### src/rtl/decoder_scan_reg_pkg.sv
// Package: decoder_pkg
// Shared types and helpers for the registered one-hot decoder with SCAN mode.
//   state_t     - controller states (IDLE, HOLD, SCAN)
//   MODE_*      - encodings of the mode input
//   next_index  - index advance with wrap-around at num_out-1
package decoder_pkg;

    typedef enum logic [1:0] {
        IDLE,
        HOLD,
        SCAN
    } state_t;

    localparam logic MODE_DECODE = 1'b0;
    localparam logic MODE_SCAN   = 1'b1;

    // Next channel in a SCAN walk; the last existing line wraps back to 0.
    function automatic int unsigned next_index(input int unsigned cur,
                                               input int unsigned num_out);
        return (cur >= num_out - 1) ? 0 : cur + 1;
    endfunction

endpackage

### src/rtl/decoder_scan_reg_if.sv
// Interface: decoder_scan_reg_if
// Groups the load request and decoded-output signals of decoder_scan_reg.
//   en, in_valid, mode, sel  - requester -> decoder
//   y, out_valid, idx, err, wrap - decoder -> requester
// Modports: master (requester side), slave (decoder side).
interface decoder_scan_reg_if #(
    parameter int unsigned SEL_W   = 3,
    parameter int unsigned NUM_OUT = 8
);
    logic               en;
    logic               in_valid;
    logic               mode;
    logic [SEL_W-1:0]   sel;
    logic [NUM_OUT-1:0] y;
    logic               out_valid;
    logic [SEL_W-1:0]   idx;
    logic               err;
    logic               wrap;

    modport master (
        output en, in_valid, mode, sel,
        input  y, out_valid, idx, err, wrap
    );

    modport slave (
        input  en, in_valid, mode, sel,
        output y, out_valid, idx, err, wrap
    );
endinterface

### src/rtl/decoder_scan_reg_dec_onehot.sv
// Module: dec_onehot
// Purely combinational index to one-hot decoder.
//   idx      in   SEL_W    index to decode
//   onehot   out  NUM_OUT  active-high one-hot (all zero if idx out of range)
//   in_range out  1        idx < NUM_OUT
module dec_onehot #(
    parameter int unsigned SEL_W   = 3,
    parameter int unsigned NUM_OUT = 8
) (
    input  logic [SEL_W-1:0]   idx,
    output logic [NUM_OUT-1:0] onehot,
    output logic               in_range
);

    always_comb begin
        onehot   = '0;
        in_range = (32'(idx) < NUM_OUT);
        for (int unsigned i = 0; i < NUM_OUT; i++) begin
            onehot[i] = (32'(idx) == i);
        end
    end

endmodule

### src/rtl/decoder_scan_reg.sv
// Module: decoder_scan_reg
// Registered N-to-M one-hot decoder with a SCAN mode that walks the active
// line through all channels with wrap-around.
//   clk  in  clock, rising edge
//   rst  in  synchronous reset, active-high
//   bus  slave modport of decoder_scan_reg_if:
//        en, in_valid, mode, sel in; y, out_valid, idx, err, wrap out
// All outputs are registered (one cycle latency, no input-to-output path).
module decoder_scan_reg
    import decoder_pkg::*;
#(
    parameter int unsigned SEL_W      = 3,
    parameter int unsigned NUM_OUT    = 8,
    parameter bit          ACTIVE_LOW = 1'b0
) (
    input logic               clk,
    input logic               rst,
    decoder_scan_reg_if.slave bus
);

    state_t             state_q, state_d;
    logic [SEL_W-1:0]   idx_q, idx_d;
    logic [NUM_OUT-1:0] hot_q, hot_d;    // active-high line image
    logic               valid_q, valid_d;
    logic               err_q, err_d;
    logic               wrap_q, wrap_d;

    logic [SEL_W-1:0]   dec_idx;
    logic [NUM_OUT-1:0] dec_hot;
    logic               dec_in_range;
    logic [SEL_W-1:0]   step_idx;

    // One decoder is shared between the load path and the SCAN step; the
    // controller chooses which index it sees.
    dec_onehot #(
        .SEL_W   (SEL_W),
        .NUM_OUT (NUM_OUT)
    ) u_dec (
        .idx      (dec_idx),
        .onehot   (dec_hot),
        .in_range (dec_in_range)
    );

    assign step_idx = SEL_W'(next_index(32'(idx_q), NUM_OUT));

    always_ff @(posedge clk) begin
        if (rst) begin
            state_q <= IDLE;
            idx_q   <= '0;
            hot_q   <= '0;
            valid_q <= 1'b0;
            err_q   <= 1'b0;
            wrap_q  <= 1'b0;
        end else begin
            state_q <= state_d;
            idx_q   <= idx_d;
            hot_q   <= hot_d;
            valid_q <= valid_d;
            err_q   <= err_d;
            wrap_q  <= wrap_d;
        end
    end

    always_comb begin
        state_d = state_q;
        idx_d   = idx_q;
        hot_d   = hot_q;
        valid_d = valid_q;
        err_d   = err_q;
        wrap_d  = 1'b0;
        dec_idx = idx_q;

        if (bus.in_valid) begin
            // A load always wins, including over a pending SCAN step.
            dec_idx = bus.sel;
            if (dec_in_range) begin
                state_d = (bus.mode == MODE_SCAN) ? SCAN : HOLD;
                idx_d   = bus.sel;
                hot_d   = dec_hot;
                valid_d = 1'b1;
                err_d   = 1'b0;
            end else begin
                state_d = IDLE;
                idx_d   = '0;
                hot_d   = '0;
                valid_d = 1'b0;
                err_d   = 1'b1;
            end
        end else begin
            unique case (state_q)
                SCAN: begin
                    if (bus.en) begin
                        dec_idx = step_idx;
                        idx_d   = step_idx;
                        hot_d   = dec_hot;
                        wrap_d  = (32'(idx_q) == NUM_OUT - 1);
                    end
                end
                default: ;
            endcase
        end
    end

    assign bus.y         = ACTIVE_LOW ? ~hot_q : hot_q;
    assign bus.out_valid = valid_q;
    assign bus.idx       = idx_q;
    assign bus.err       = err_q;
    assign bus.wrap      = wrap_q;

endmodule

### src/flat_wrapper.sv
// flat-port wrapper written by rule: the top's interface ports become plain ports
module decoder_scan_reg_flat import decoder_pkg::*;
#(
    parameter int unsigned SEL_W      = 3,
    parameter int unsigned NUM_OUT    = 8,
    parameter bit          ACTIVE_LOW = 1'b0
)
  (clk, rst, bus_en, bus_in_valid, bus_mode, bus_sel, bus_y, bus_out_valid, bus_idx, bus_err, bus_wrap);
  decoder_scan_reg_if #(.SEL_W(SEL_W), .NUM_OUT(NUM_OUT)) bus_i ();
  input logic clk;
  input logic rst;
  input wire logic [$bits(bus_i.en)-1:0] bus_en;
  input wire logic [$bits(bus_i.in_valid)-1:0] bus_in_valid;
  input wire logic [$bits(bus_i.mode)-1:0] bus_mode;
  input wire logic [$bits(bus_i.sel)-1:0] bus_sel;
  output wire logic [$bits(bus_i.y)-1:0] bus_y;
  output wire logic [$bits(bus_i.out_valid)-1:0] bus_out_valid;
  output wire logic [$bits(bus_i.idx)-1:0] bus_idx;
  output wire logic [$bits(bus_i.err)-1:0] bus_err;
  output wire logic [$bits(bus_i.wrap)-1:0] bus_wrap;
  assign bus_i.en = bus_en;
  assign bus_i.in_valid = bus_in_valid;
  assign bus_i.mode = bus_mode;
  assign bus_i.sel = bus_sel;
  assign bus_y = bus_i.y;
  assign bus_out_valid = bus_i.out_valid;
  assign bus_idx = bus_i.idx;
  assign bus_err = bus_i.err;
  assign bus_wrap = bus_i.wrap;
  decoder_scan_reg #(.SEL_W(SEL_W), .NUM_OUT(NUM_OUT), .ACTIVE_LOW(ACTIVE_LOW)) u_core (.clk(clk), .rst(rst), .bus(bus_i));
endmodule
### config.mk
export PLATFORM = asap7
export DESIGN_NAME = decoder_scan_reg_flat
export DESIGN_NICKNAME = d
export VERILOG_FILES = /design/src/rtl/decoder_scan_reg_pkg.sv /design/src/rtl/decoder_scan_reg_if.sv /design/src/rtl/decoder_scan_reg_dec_onehot.sv /design/src/rtl/decoder_scan_reg.sv /design/src/flat_wrapper.sv
export SDC_FILE = /design/constraint.sdc
export NUM_CORES = 1
export LEC_CHECK = 0
export ABC_AREA = 1
export BUFFER_PORTS_ARGS = -buffer_cell BUFx4_ASAP7_75t_R
export CORE_UTILIZATION = 30
export CORNER = WC
export CTS_BUF_LIST = BUFx16f_ASAP7_75t_R
export DETAILED_ROUTE_END_ITERATION = 8
export PLACE_DENSITY = 0.57
export RECOVER_POWER = 50
export SLEW_MARGIN = 40
export SYNTH_ARGS = -nofsm -noshare
export SYNTH_HDL_FRONTEND = slang
export SYNTH_SLANG_ARGS = --single-unit
### constraint.sdc
# times in ps, capacitances in fF
create_clock -name clk -period 410 [get_ports clk]
set_clock_uncertainty 20 [all_clocks]
set_input_delay 0 -clock clk [delete_from_list [all_inputs] [get_ports clk]]
set_output_delay 0 -clock clk [all_outputs]
set_load 1 [all_outputs]
==> impl_summary.log, run 1 <==
INFO  metric run_status = finished clean
INFO  metric drive_gt1_frac = 0.338
INFO  metric dp_hpwl = 187 um
INFO  metric groute.usage.overall = 0.0427
INFO  metric cp-start-kind = register
INFO  metric synth_top_cells_by_area = DFFHQNx1 (34%), NAND2x1 (13%), AOI21x1 (13%)
INFO  metric die_y = approximately 8.6 um
INFO  metric worst_ir_drop_vdd = 1.58 mV
INFO  metric fmax = between 2 and 3 GHz
INFO  metric hold_viol = 0
INFO  metric netlist_instances = 108
INFO  metric cts.hold.buffers_added = 4
INFO  metric grt_setup_unrepaired = no
INFO  metric areaGrowthSynthToFinish = 34.3%
INFO  metric timing.critical_path.cells = NAND2x2 -> NOR3x2 -> AOI21x1 -> NAND2x1 -> AOI21x1 -> NAND2x1 -> AOI21x1
INFO  metric synth-seq-area-share = 0.336
INFO  metric min_path_type = in2reg
INFO  metric whs_path_depth = 2
INFO  metric vias = 886
INFO  metric design.core.area = ~42 sq um
INFO  metric hold_ws = 3.36 ps
INFO  metric critical_path_peak_fanout = 6
INFO  metric detail_route.iter0.violations = 1
INFO  metric grt_start_max_net_pins = 12
INFO  metric worst_path_buf_inv = 0
INFO  metric critPathRequiredTime = 417 ps
INFO  metric totalWireLength = between 200 and 250 um
INFO  metric timing_worst_setup_path_type = reg2reg
INFO  metric number_of_max_capacitance_violations_reported = 0
INFO  metric finalWorstSetupSlack = 48.1 ps
INFO  metric clock_power_share = 0.495
INFO  metric drc_errors = 0
INFO  metric fillCellCount = 223
INFO  metric clock_sinks = 15
INFO  metric num-nets-final = 142
INFO  metric cts.htree.levels = 1
INFO  metric synth_top_area_share = 0.336
INFO  metric worst_r2r_path_depth = 7
INFO  metric async_flop_share = 0
INFO  metric switching_power = ~26 uW
INFO  metric most_frequent_standard_cell_in_the_layout_excluding_fill_and_tap_cells = INVx1
INFO  metric endpoint_kind = register
INFO  metric post-route-period-util = 0.883
INFO  metric detail_route_antenna_nets = 0
INFO  metric final-max-slew-violation-count = 0
INFO  metric worst_path_max_delay_cell = DFFHQNx1
INFO  metric netlist_area_before_placement = ~13 sq um
INFO  metric tns = 0 ps
INFO  metric cts-root-to-sink-buffers = 2
INFO  metric worstMarginPinSlew = 93.3 ps
INFO  metric clock_tree_from_tritoncts = built
INFO  metric cts_inserted_buffers = 3
INFO  metric cts_setup_buffers = 0
INFO  metric wl_per_cell = 1.27 um
INFO  metric grt_pass1_vias = 891
INFO  metric overall_die_area = 73.7 sq um
INFO  metric combinationalPowerShare = 0.162
INFO  metric drt_first_pass_iters = 2
INFO  metric cts_resized = 0
INFO  metric p_leak = roughly 0.22 uW
INFO  metric synth_area_per_cell = 0.120 sq um
INFO  metric cpLargestDelayFamily = simple AND/OR/NAND/NOR gates
INFO  metric cp_data_arrival_time = approximately 370 ps
INFO  metric pin_count = 22
INFO  metric slowest_delay = 94 ps
INFO  metric power.density_cell_area = roughly 6300 nW/um^2
INFO  metric clk_pin_slew_worst_paths = 13 ps
INFO  metric floorplan.initialDensity = 0.307
INFO  metric critical-path-top-cell-by-count = AOI21x1
INFO  metric grt_first_pass_wirelength = 402 um
INFO  metric synthesis.yosys.warnings = 1
INFO  metric final_cell_mix = INVx1 (21), NAND2x1 (20), BUFx4 (20)
INFO  metric ys.flop_type = DFFHQNx1
INFO  metric grt_remaining_overflow = 0
INFO  metric antenna_diode_count = 0
INFO  metric netSwitchingFraction = 0.237
INFO  metric internal_power = 83.7 uW
INFO  metric drt-vias-per-instance = 4.90
INFO  metric timing.critical_path.depth = 7
INFO  metric placementRows = 24
INFO  metric period_needed = 362 ps
INFO  metric maxSlewHeadroom = 0.708
INFO  metric synthDistinctLibCells = 21
INFO  metric seq_power_share = 0.343
INFO  metric gp_congestion = 0.487
INFO  metric buffer_ports.inserted = 20
INFO  metric cts_root_buf = BUFx16f
INFO  metric die_width = 8.58 um
INFO  metric yosys_register_bits = 15
INFO  metric worstSkewPairLatency = 49 ps
INFO  metric dp_slack = 45.2 ps
INFO  metric synthesis.nets = 116
INFO  metric yosys.area.top_type = DFFHQNx1
INFO  metric final_core_density = 0.413
INFO  metric setup_viol = 0
==> worst paths after layout <==
path	from	slack [ps]	endpoint
worst min-delay path	bus_in_valid	3	u_core.bus.out_valid$_SDFFE_PP0P_
worst max register to register	u_core.state_q[0]$_SDFFE_PP0P_	48	u_core.bus.y[7]$_SDFFE_PP0P_
worst min register to register	u_core.bus.out_valid$_SDFFE_PP0P_	81	u_core.bus.out_valid$_SDFFE_PP0P_
worst max-delay path	u_core.state_q[0]$_SDFFE_PP0P_	48	u_core.bus.y[7]$_SDFFE_PP0P_
==> routing by layer <==
layer	part of all wire	vias to the layer above	track usage	wire [um]
M4	0.11	12	0.0252	25
M1	-	372	-	-
M5	0.039	0	0.0178	9
M2	0.40	463	0.0881	92
M7	0	-	0	0
M3	0.45	39	0.0781	103
M6	0	0	0	0
==> layout make-up <==
cell class | count | area, sq um | area share
flip-flops and latches | 15 | 4.37 | 0.250
well taps | 48 | 1.40 | 0.0801
tie cells | 1 | 0.0437 | 0.00250
inverters | 23 | 1.06 | 0.0609
repair buffers | 25 | 2.41 | 0.138
clock buffers | 3 | 0.962 | 0.0551
multi-input cells | 65 | 7.17 | 0.411
clock inverters | 1 | 0.0437 | 0.00250
==> Yosys cell counts (2+ instances only) <==
library cell and instances:
INVx2 2, NAND2x1 20, INVx1 20, NOR2x1 7, AND2x2 4, NOR2x2 5, BUFx2 2, DFFHQNx1 15
OAI21x1 7, AOI21x1 15
==> power by group through the flow <==
stage | sequential, uW | combinational (uW) | clock, uW
after floorplan | 38.4 | 13.1 | 0
after detailed placement | 38.5 | 17.5 | 0
after global placement | 38.5 | 17.4 | 0
final | 37.8 | 17.8 | 54.5
after CTS | 37.8 | 18.1 | 55.2
after global routing | 37.8 | 18.8 | 56.4
==> sequential cells by signal (all words and copies together) (netlist names) <==
register,flops
u_core.bus.y,8
u_core.state_q,2
u_core.bus.idx,3
u_core.bus.wrap,1
u_core.bus.out_valid,1
==> logic make-up (layout without fill, tap and decap cells) <==
kind of cell / after synthesis / after routing / share of synthesized area
flip-flops: 15 / 15 / 0.336
buffers and inverters: 27 / 52 / 0.109
other: 1 / 1 / 0.00336
AO/OA/AOI/OAI: 25 / 25 / 0.224
AND/OR/NAND/NOR: 40 / 40 / 0.327
==> through the flow <==
stage	cells	cell area, sq um	total power (uW)
after floorplan	108	13.0	51.5
after global placement	173	16.2	55.9
after detailed placement	173	16.2	56.0
after CTS	181	17.5	111
after global routing	181	17.5	113
final	181	17.5	110
No activity file was read; power rests on OpenSTA's default activity.
==> inputs of run 2 (changes only) <==
Settings changed: PLACE_DENSITY 0.57 to 0.56, SYNTH_HIERARCHICAL from default to 1, SYNTH_MINIMUM_KEEP_SIZE from default to 0.
==> impl_summary.log, run 2 <==
INFO  metric cts_root_buf = BUFx16f
INFO  metric die_y = between 9 and 10 um
INFO  metric pin_count = 22
INFO  metric endpoint_kind = register
INFO  metric totalWireLength = 243 um
INFO  metric slowest_delay = 82 ps
INFO  metric run_status = complete, but fails checks
INFO  metric synth-seq-area-share = 0.302
INFO  metric hold_viol = 0
INFO  metric drt-vias-per-instance = 4.62
INFO  metric vias = 956
INFO  metric timing.critical_path.cells = BUFx3 -> NAND3x2 -> BUFx6f -> NOR3x1 -> OAI21x1 -> OAI21x1 -> BUFx6f -> NOR3x2 -> INVx2 -> OA21x2 -> NOR2x1
INFO  metric buffer_ports.inserted = 21
INFO  metric startpoint = u_core/state_q[0]$_SDFFE_PP0P_
INFO  metric dp_hpwl = 205 um
INFO  metric num-nets-final = 165
INFO  metric worst_r2r_path_depth = 11
INFO  metric setup_viol = 5
INFO  metric drive_gt1_frac = 0.477
INFO  metric groute.usage.overall = 0.0413
INFO  metric final-max-slew-violation-count = 0
INFO  metric yosys_register_bits = 16
INFO  metric ys.flop_type = DFFHQNx1
INFO  metric cp-start-kind = register
INFO  metric placementRows = 26
INFO  metric timing_worst_setup_path_type = reg2reg
INFO  metric timing.rr.start = u_core/state_q[0]$_SDFFE_PP0P_
INFO  metric maxSlewHeadroom = 0.532
INFO  metric gp_congestion = 0.488
INFO  metric min_path_type = in2reg
INFO  metric synth_top_cells_by_area = DFFHQNx1 (30%), NOR3x2 (11%), AOI21x1 (7.5%)
INFO  metric drc_errors = 0
INFO  metric fmax = 2.39 GHz
INFO  metric synthesis.yosys.warnings = 34
INFO  metric final_cell_mix = BUFx4 (21), INVx1 (20), DFFHQNx1 (16)
INFO  metric number_of_max_capacitance_violations_reported = 0
INFO  metric dp_cells = just under 200
INFO  metric cts.htree.levels = 1
INFO  metric worstSkewPairLatency = ~50 ps
INFO  metric synth.most_common_cell = INVx1
INFO  metric grt_start_max_net_pins = 12
INFO  metric cts-root-to-sink-buffers = 2
INFO  metric r2r_endpoint = u_core/bus.y[2]$_SDFFE_PP0P_
INFO  metric detail_route_antenna_nets = 0
INFO  metric post-route-period-util = 1.02
INFO  metric netlist_instances = 115
INFO  metric critical_path_peak_fanout = 4
INFO  metric wl_m4 = around 20 um
INFO  metric cts_inserted_buffers = 3
INFO  metric yosys.area.top_type = DFFHQNx1
INFO  metric die_width = 9.18 um
INFO  metric worst_path_max_delay_cell = DFFHQNx1
INFO  metric p_leak = roughly 0.28 uW
INFO  metric synth_top_area_share = 0.302
INFO  metric power.density_cell_area = ~5700 nW/um^2
INFO  metric synth_area_per_cell = 0.135 sq um
INFO  metric async_flop_share = 0
INFO  metric overall_die_area = ~84 sq um
INFO  metric grt_first_pass_wirelength = 434 um
INFO  metric largest_reg_flops = 8
INFO  metric final_core_density = 0.421
INFO  metric critPathRequiredTime = 420 ps
INFO  metric worst_ir_drop_vdd = 2.11 mV
INFO  metric synthesis.nets = 123
INFO  metric cpLargestDelayFamily = buffers and inverters
INFO  metric m2Wirelength = 94 um
INFO  metric cp_data_arrival_time = 430 ps
INFO  metric wl_per_cell = 1.17 um
INFO  metric antenna_diode_count = 0
INFO  metric clk_pin_slew_worst_paths = 13 ps
INFO  metric rrSetupSlack = -9 ps
INFO  metric finalWorstSetupSlack = -9.25 ps
INFO  metric timing.critical_path.depth = 11
INFO  metric detail_route.iter0.violations = 11
INFO  metric most_frequent_standard_cell_in_the_layout_excluding_fill_and_tap_cells = BUFx4
INFO  metric timing.critical_path.to = u_core/bus.y[2]$_SDFFE_PP0P_
INFO  metric clock_tree_from_tritoncts = built
INFO  metric placement.cell_area = slightly below 20 sq um
INFO  metric period_needed = 419 ps
INFO  metric clock_sinks = 16
INFO  metric grt_remaining_overflow = 0
INFO  metric drt_first_pass_iters = 2
INFO  metric yosys-top-cells-count = INVx1 (25), DFFHQNx1 (16), AOI21x1 (10), NOR2x1 (8), OAI21x1 (8)
INFO  metric floorplan.initialDensity = 0.309
INFO  metric post_layout_nonfiller_instances = 207
INFO  metric final_area = ~21 sq um
INFO  metric design.core.area = 50.0 sq um
INFO  metric areaGrowthSynthToFinish = 36.3%
INFO  metric synthDistinctLibCells = 27
INFO  metric netlist_area_before_placement = 15.5 sq um
INFO  metric failing_checks = negative setup slack
INFO  metric worstMarginPinSlew = roughly 150 ps
INFO  metric grt_pass1_vias = 1028
INFO  metric worst_path_buf_inv = 4
INFO  metric m3_length = 115 um
INFO  metric hold_ws = 2.30 ps
INFO  metric grt_setup_unrepaired = yes
[run 2: worst min path at each step]
stage                            start                                end  depth (start not counted)
final                     bus_in_valid  u_core/bus.out_valid$_SDFFE_PP0P_                          2
after global routing      bus_in_valid  u_core/bus.out_valid$_SDFFE_PP0P_                          2
after CTS                 bus_in_valid  u_core/bus.out_valid$_SDFFE_PP0P_                          2
after detailed placement           rst       u_core/bus.idx[2]$_SDFF_PP0_                          2
after global placement             rst       u_core/bus.idx[2]$_SDFF_PP0_                          2
after floorplan             bus_sel[0]       u_core/bus.idx[0]$_SDFF_PP0_                          2
[run 2: layout make-up]
type                    instances  area [sq um]
well taps                      52          1.52
multi-input cells              59          7.71
flip-flops and latches         16          4.67
clock buffers                   3         0.962
inverters                      30          1.78
fillers                       252          29.0
tie cells                       1        0.0437
repair buffers                 46          4.40
[run 2: logic make-up after synthesis]
| kind of cell | count (synthesis) | share of synthesized area |
|---|---|---|
| AND/OR/NAND/NOR | 30 | 0.278 |
| other | 1 | 0.00283 |
| AO/OA/AOI/OAI | 28 | 0.202 |
| XOR/XNOR | 1 | 0.0104 |
| flip-flops | 16 | 0.302 |
| buffers and inverters | 39 | 0.205 |
[run 2: what timing repair did]
action,4_1_cts,5_1_grt
pin swaps,2,1
setup buffers,3,1
endpoints found under the setup margin,8,8
resized for setup,7,3
hold buffers,4,0
hold endpoints to repair,7,0
[run 2: per-layer routing]
| metal | vias up | GRT usage | share of wire |
|---|---|---|---|
| M4 | 12 | 0.0259 | 0.082 |
| M5 | 0 | 0.0205 | 0.053 |
| M1 | 423 | - | - |
| M2 | 489 | 0.0772 | 0.39 |
| M6 | 0 | 0 | 0 |
| M3 | 32 | 0.0787 | 0.47 |
| M7 | - | 0 | 0 |
[run 2: worst register-to-register path: cells and delay by family, from the launching register on]
kind | cells | stage delay, ps
compound gates | 3 | 102
buf+inv | 4 | 121
flops | 1 | 82
simple gates | 4 | 75
[run 2: power by group]
group | switching, uW | leakage (uW) | internal [uW] | total, uW
Combinational | 13.2 | 0.219 | 11.8 | 25.2
Sequential | 1.08 | 0.0430 | 39.0 | 40.2
Clock | 14.3 | 0.0212 | 39.5 | 53.8
Total | 28.5 | 0.284 | 90.4 | 119
[run 2: per-stage QoR]
stage / worst slack [ps] / TNS, ps / power [uW]
2_1_floorplan: -23.7 / -27.7 / 60.1
3_3_place_gp: -18.1 / -103 / 64.7
3_5_place_dp: -22.4 / -140 / 64.9
4_1_cts: -13.8 / -46.4 / 120
5_1_grt: -25.2 / -149 / 123
6_report: -9.25 / -30.0 / 119
==> inputs of run 3 (changes only) <==
Settings changed: ABC_AREA 1 to default, CORE_UTILIZATION 30 to 50, PLACE_DENSITY 0.56 to 0.81, SETUP_SLACK_MARGIN from default to 5.0.
==> impl_summary.log, run 3 <==
INFO  metric run_status = complete, but fails checks
INFO  metric failing_checks = negative setup slack
INFO  metric maxSlewHeadroom = 0.705
INFO  metric netlist_area_before_placement = 13.1 sq um
INFO  metric cts_root_buf = BUFx16f
INFO  metric endpoint_kind = register
INFO  metric cts_inserted_buffers = 3
INFO  metric fillCellCount = 122
INFO  metric dp_slack = -16.8 ps
INFO  metric timing.critical_path.cells = NAND2x2 -> NOR3x2 -> XNOR2x2 -> AO21x2 -> BUFx3 -> AND3x2 -> AND2x2 -> OA21x2
INFO  metric post_layout_nonfiller_instances = 183
INFO  metric synthesis.yosys.warnings = 34
INFO  metric totalWireLength = 237 um
INFO  metric cts-root-to-sink-buffers = 2
INFO  metric buffer_ports.inserted = 21
INFO  metric totalPowerFinal = 110 uW
INFO  metric placementRows = 18
INFO  metric yosys.area.top_type = DFFHQNx1
INFO  metric final-max-slew-violation-count = 0
INFO  metric final_cell_mix = BUFx4 (21), INVx1 (18), DFFHQNx1 (16)
INFO  metric yosys_register_bits = 16
INFO  metric hold_viol = 0
INFO  metric clk_pin_slew_worst_paths = 13 ps
INFO  metric async_flop_share = 0
INFO  metric p_leak = 0.272 uW
INFO  metric synthDistinctLibCells = 28
INFO  metric die_y = around 7 um
INFO  metric gp_congestion = 0.492
INFO  metric min_path_type = in2reg
INFO  metric clock_sinks = 16
INFO  metric dp_cells = about 170
INFO  metric power.density_cell_area = 6050 nW/um^2
INFO  metric netlist_instances = 112
INFO  metric final_area = 18.2 sq um
INFO  metric finalWorstSetupSlack = -16.2 ps
INFO  metric worstMarginPinSlew = 94.4 ps
INFO  metric areaGrowthSynthToFinish = 38.6%
INFO  metric detail_route.iter0.violations = 38
INFO  metric groute.usage.overall = 0.0624
INFO  metric worst_path_max_delay_cell = DFFHQNx1
INFO  metric number_of_max_capacitance_violations_reported = 0
INFO  metric grt_start_max_net_pins = 17
INFO  metric largest_reg_flops = 8
INFO  metric timing_worst_setup_path_type = reg2reg
INFO  metric placement.cell_area = roughly 17 sq um
INFO  metric design.core.area = 24.7 sq um
INFO  metric pin_count = 22
INFO  metric dp_hpwl = 165 um
INFO  metric antenna_diode_count = 0
INFO  metric worstSkewPairLatency = 49 ps
INFO  metric drive_gt1_frac = 0.578
INFO  metric synth.most_common_cell = INVx1
INFO  metric cts_resized = 0
INFO  metric worst_ir_drop_vdd = approximately 3.6 mV
INFO  metric multi_input_area = around 7 sq um
INFO  metric clock_tree_from_tritoncts = built
INFO  metric synthesis.nets = 120
INFO  metric synth_top_cells_by_area = DFFHQNx1 (36%), OA21x2 (7.8%), NOR2x1 (7.3%)
INFO  metric period_needed = 426 ps
INFO  metric overall_die_area = 50.7 sq um
INFO  metric most_frequent_standard_cell_in_the_layout_excluding_fill_and_tap_cells = BUFx4
INFO  metric slowest_delay = 88 ps
INFO  metric grt_first_pass_wirelength = 397 um
INFO  metric cts.htree.levels = 1
INFO  metric critical_path_peak_fanout = 4
INFO  metric regArea = 4.67 sq um
INFO  metric vias = 1006
INFO  metric post-route-period-util = 1.04
INFO  metric drt-vias-per-instance = 5.50
INFO  metric yosys-top-cells-count = INVx1 (18), DFFHQNx1 (16), NOR2x1 (11), AND2x2 (10), OA21x2 (10)
INFO  metric final_core_density = 0.737
INFO  metric grt_pass1_vias = 925
INFO  metric ys.flop_type = DFFHQNx1
INFO  metric wl_per_cell = 1.30 um
INFO  metric critPathRequiredTime = 420 ps
INFO  metric cp-start-kind = register
INFO  metric drc_errors = 0
INFO  metric grt_remaining_overflow = 0
INFO  metric drt_first_pass_iters = 2
INFO  metric floorplan.initialDensity = 0.532
INFO  metric setup_viol = 7
INFO  metric fmax = 2.35 GHz
INFO  metric cp_data_arrival_time = 437 ps
INFO  metric die_width = 7.12 um
INFO  metric grt_setup_unrepaired = yes
INFO  metric num-nets-final = 157
INFO  metric synth_area_per_cell = 0.117 sq um
INFO  metric synth-seq-area-share = 0.356
INFO  metric synth_top_area_share = 0.356
INFO  metric detail_route_antenna_nets = 0
==> run 3: what timing repair did <==
action,in CTS,in global routing
pin swaps,6,5
hold buffers,4,0
setup buffers,2,1
setup endpoints to repair,8,8
hold endpoints to repair,3,0
==> run 3: power by group <==
group          total, uW  switching, uW  internal (uW)
sequential          39.4          0.852           38.5
combinational       17.1           7.97           8.94
clock               53.5           14.0           39.5
==> run 3: stage by stage <==
stage	TNS (ps)	hold slack [ps]
after floorplan	-128	-28.7
after detailed placement	-87.6	14.9
final	-81.8	3.81
after global placement	-45.9	14.5
after global routing	-149	3.92
after CTS	-46.6	1.83
==> run 3: final cells by class <==
cell class,count,share of cell area
clock buffers,3,0.0529
inverters,24,0.0625
multi-input cells,66,0.384
flip-flops and latches,16,0.257
well taps,36,0.0577
tie cells,1,0.00241
repair buffers,37,0.184
==> run 3: cell families after synthesis <==
kind of cell              count (synthesis)  share of synthesized area
xor gates and xnor gates                  2                     0.0244
buffers and inverters                    29                      0.121
DFF                                      16                      0.356
and+or+nand+nor                          44                      0.322
other                                     1                    0.00333
AOI/OAI and AO/OA                        20                      0.173
==> run 3: critical path: cells and delay by family, from the launching register on <==
kind                   cells  cell delay [ps]
buffers and inverters      1               33
AND/OR/NAND/NOR            4              145
flip-flops                 1               88
AO/OA/AOI/OAI              2               69
XOR/XNOR                   1               52
==> run 3: worst paths after layout <==
kind	start	endpoint	slack, ps	cells after the start
setup / recovery	u_core/state_q[0]$_SDFFE_PP0P_	u_core/bus.y[6]$_SDFFE_PP0P_	-16	8
setup reg to reg	u_core/state_q[0]$_SDFFE_PP0P_	u_core/bus.y[6]$_SDFFE_PP0P_	-16	8
hold / removal	bus_in_valid	u_core/bus.out_valid$_SDFFE_PP0P_	4	2
hold reg to reg	u_core/bus.out_valid$_SDFFE_PP0P_	u_core/bus.out_valid$_SDFFE_PP0P_	81	2
==> run 3: routing by layer <==
layer / wire length (um) / vias to the layer above / GRT usage
M7: 0 / - / 0
M6: 0 / 0 / 0
M1: - / 418 / -
M2: 94 / 501 / 0.141
M3: 108 / 68 / 0.111
M5: 12 / 0 / 0.0307
M4: 23 / 19 / 0.0234
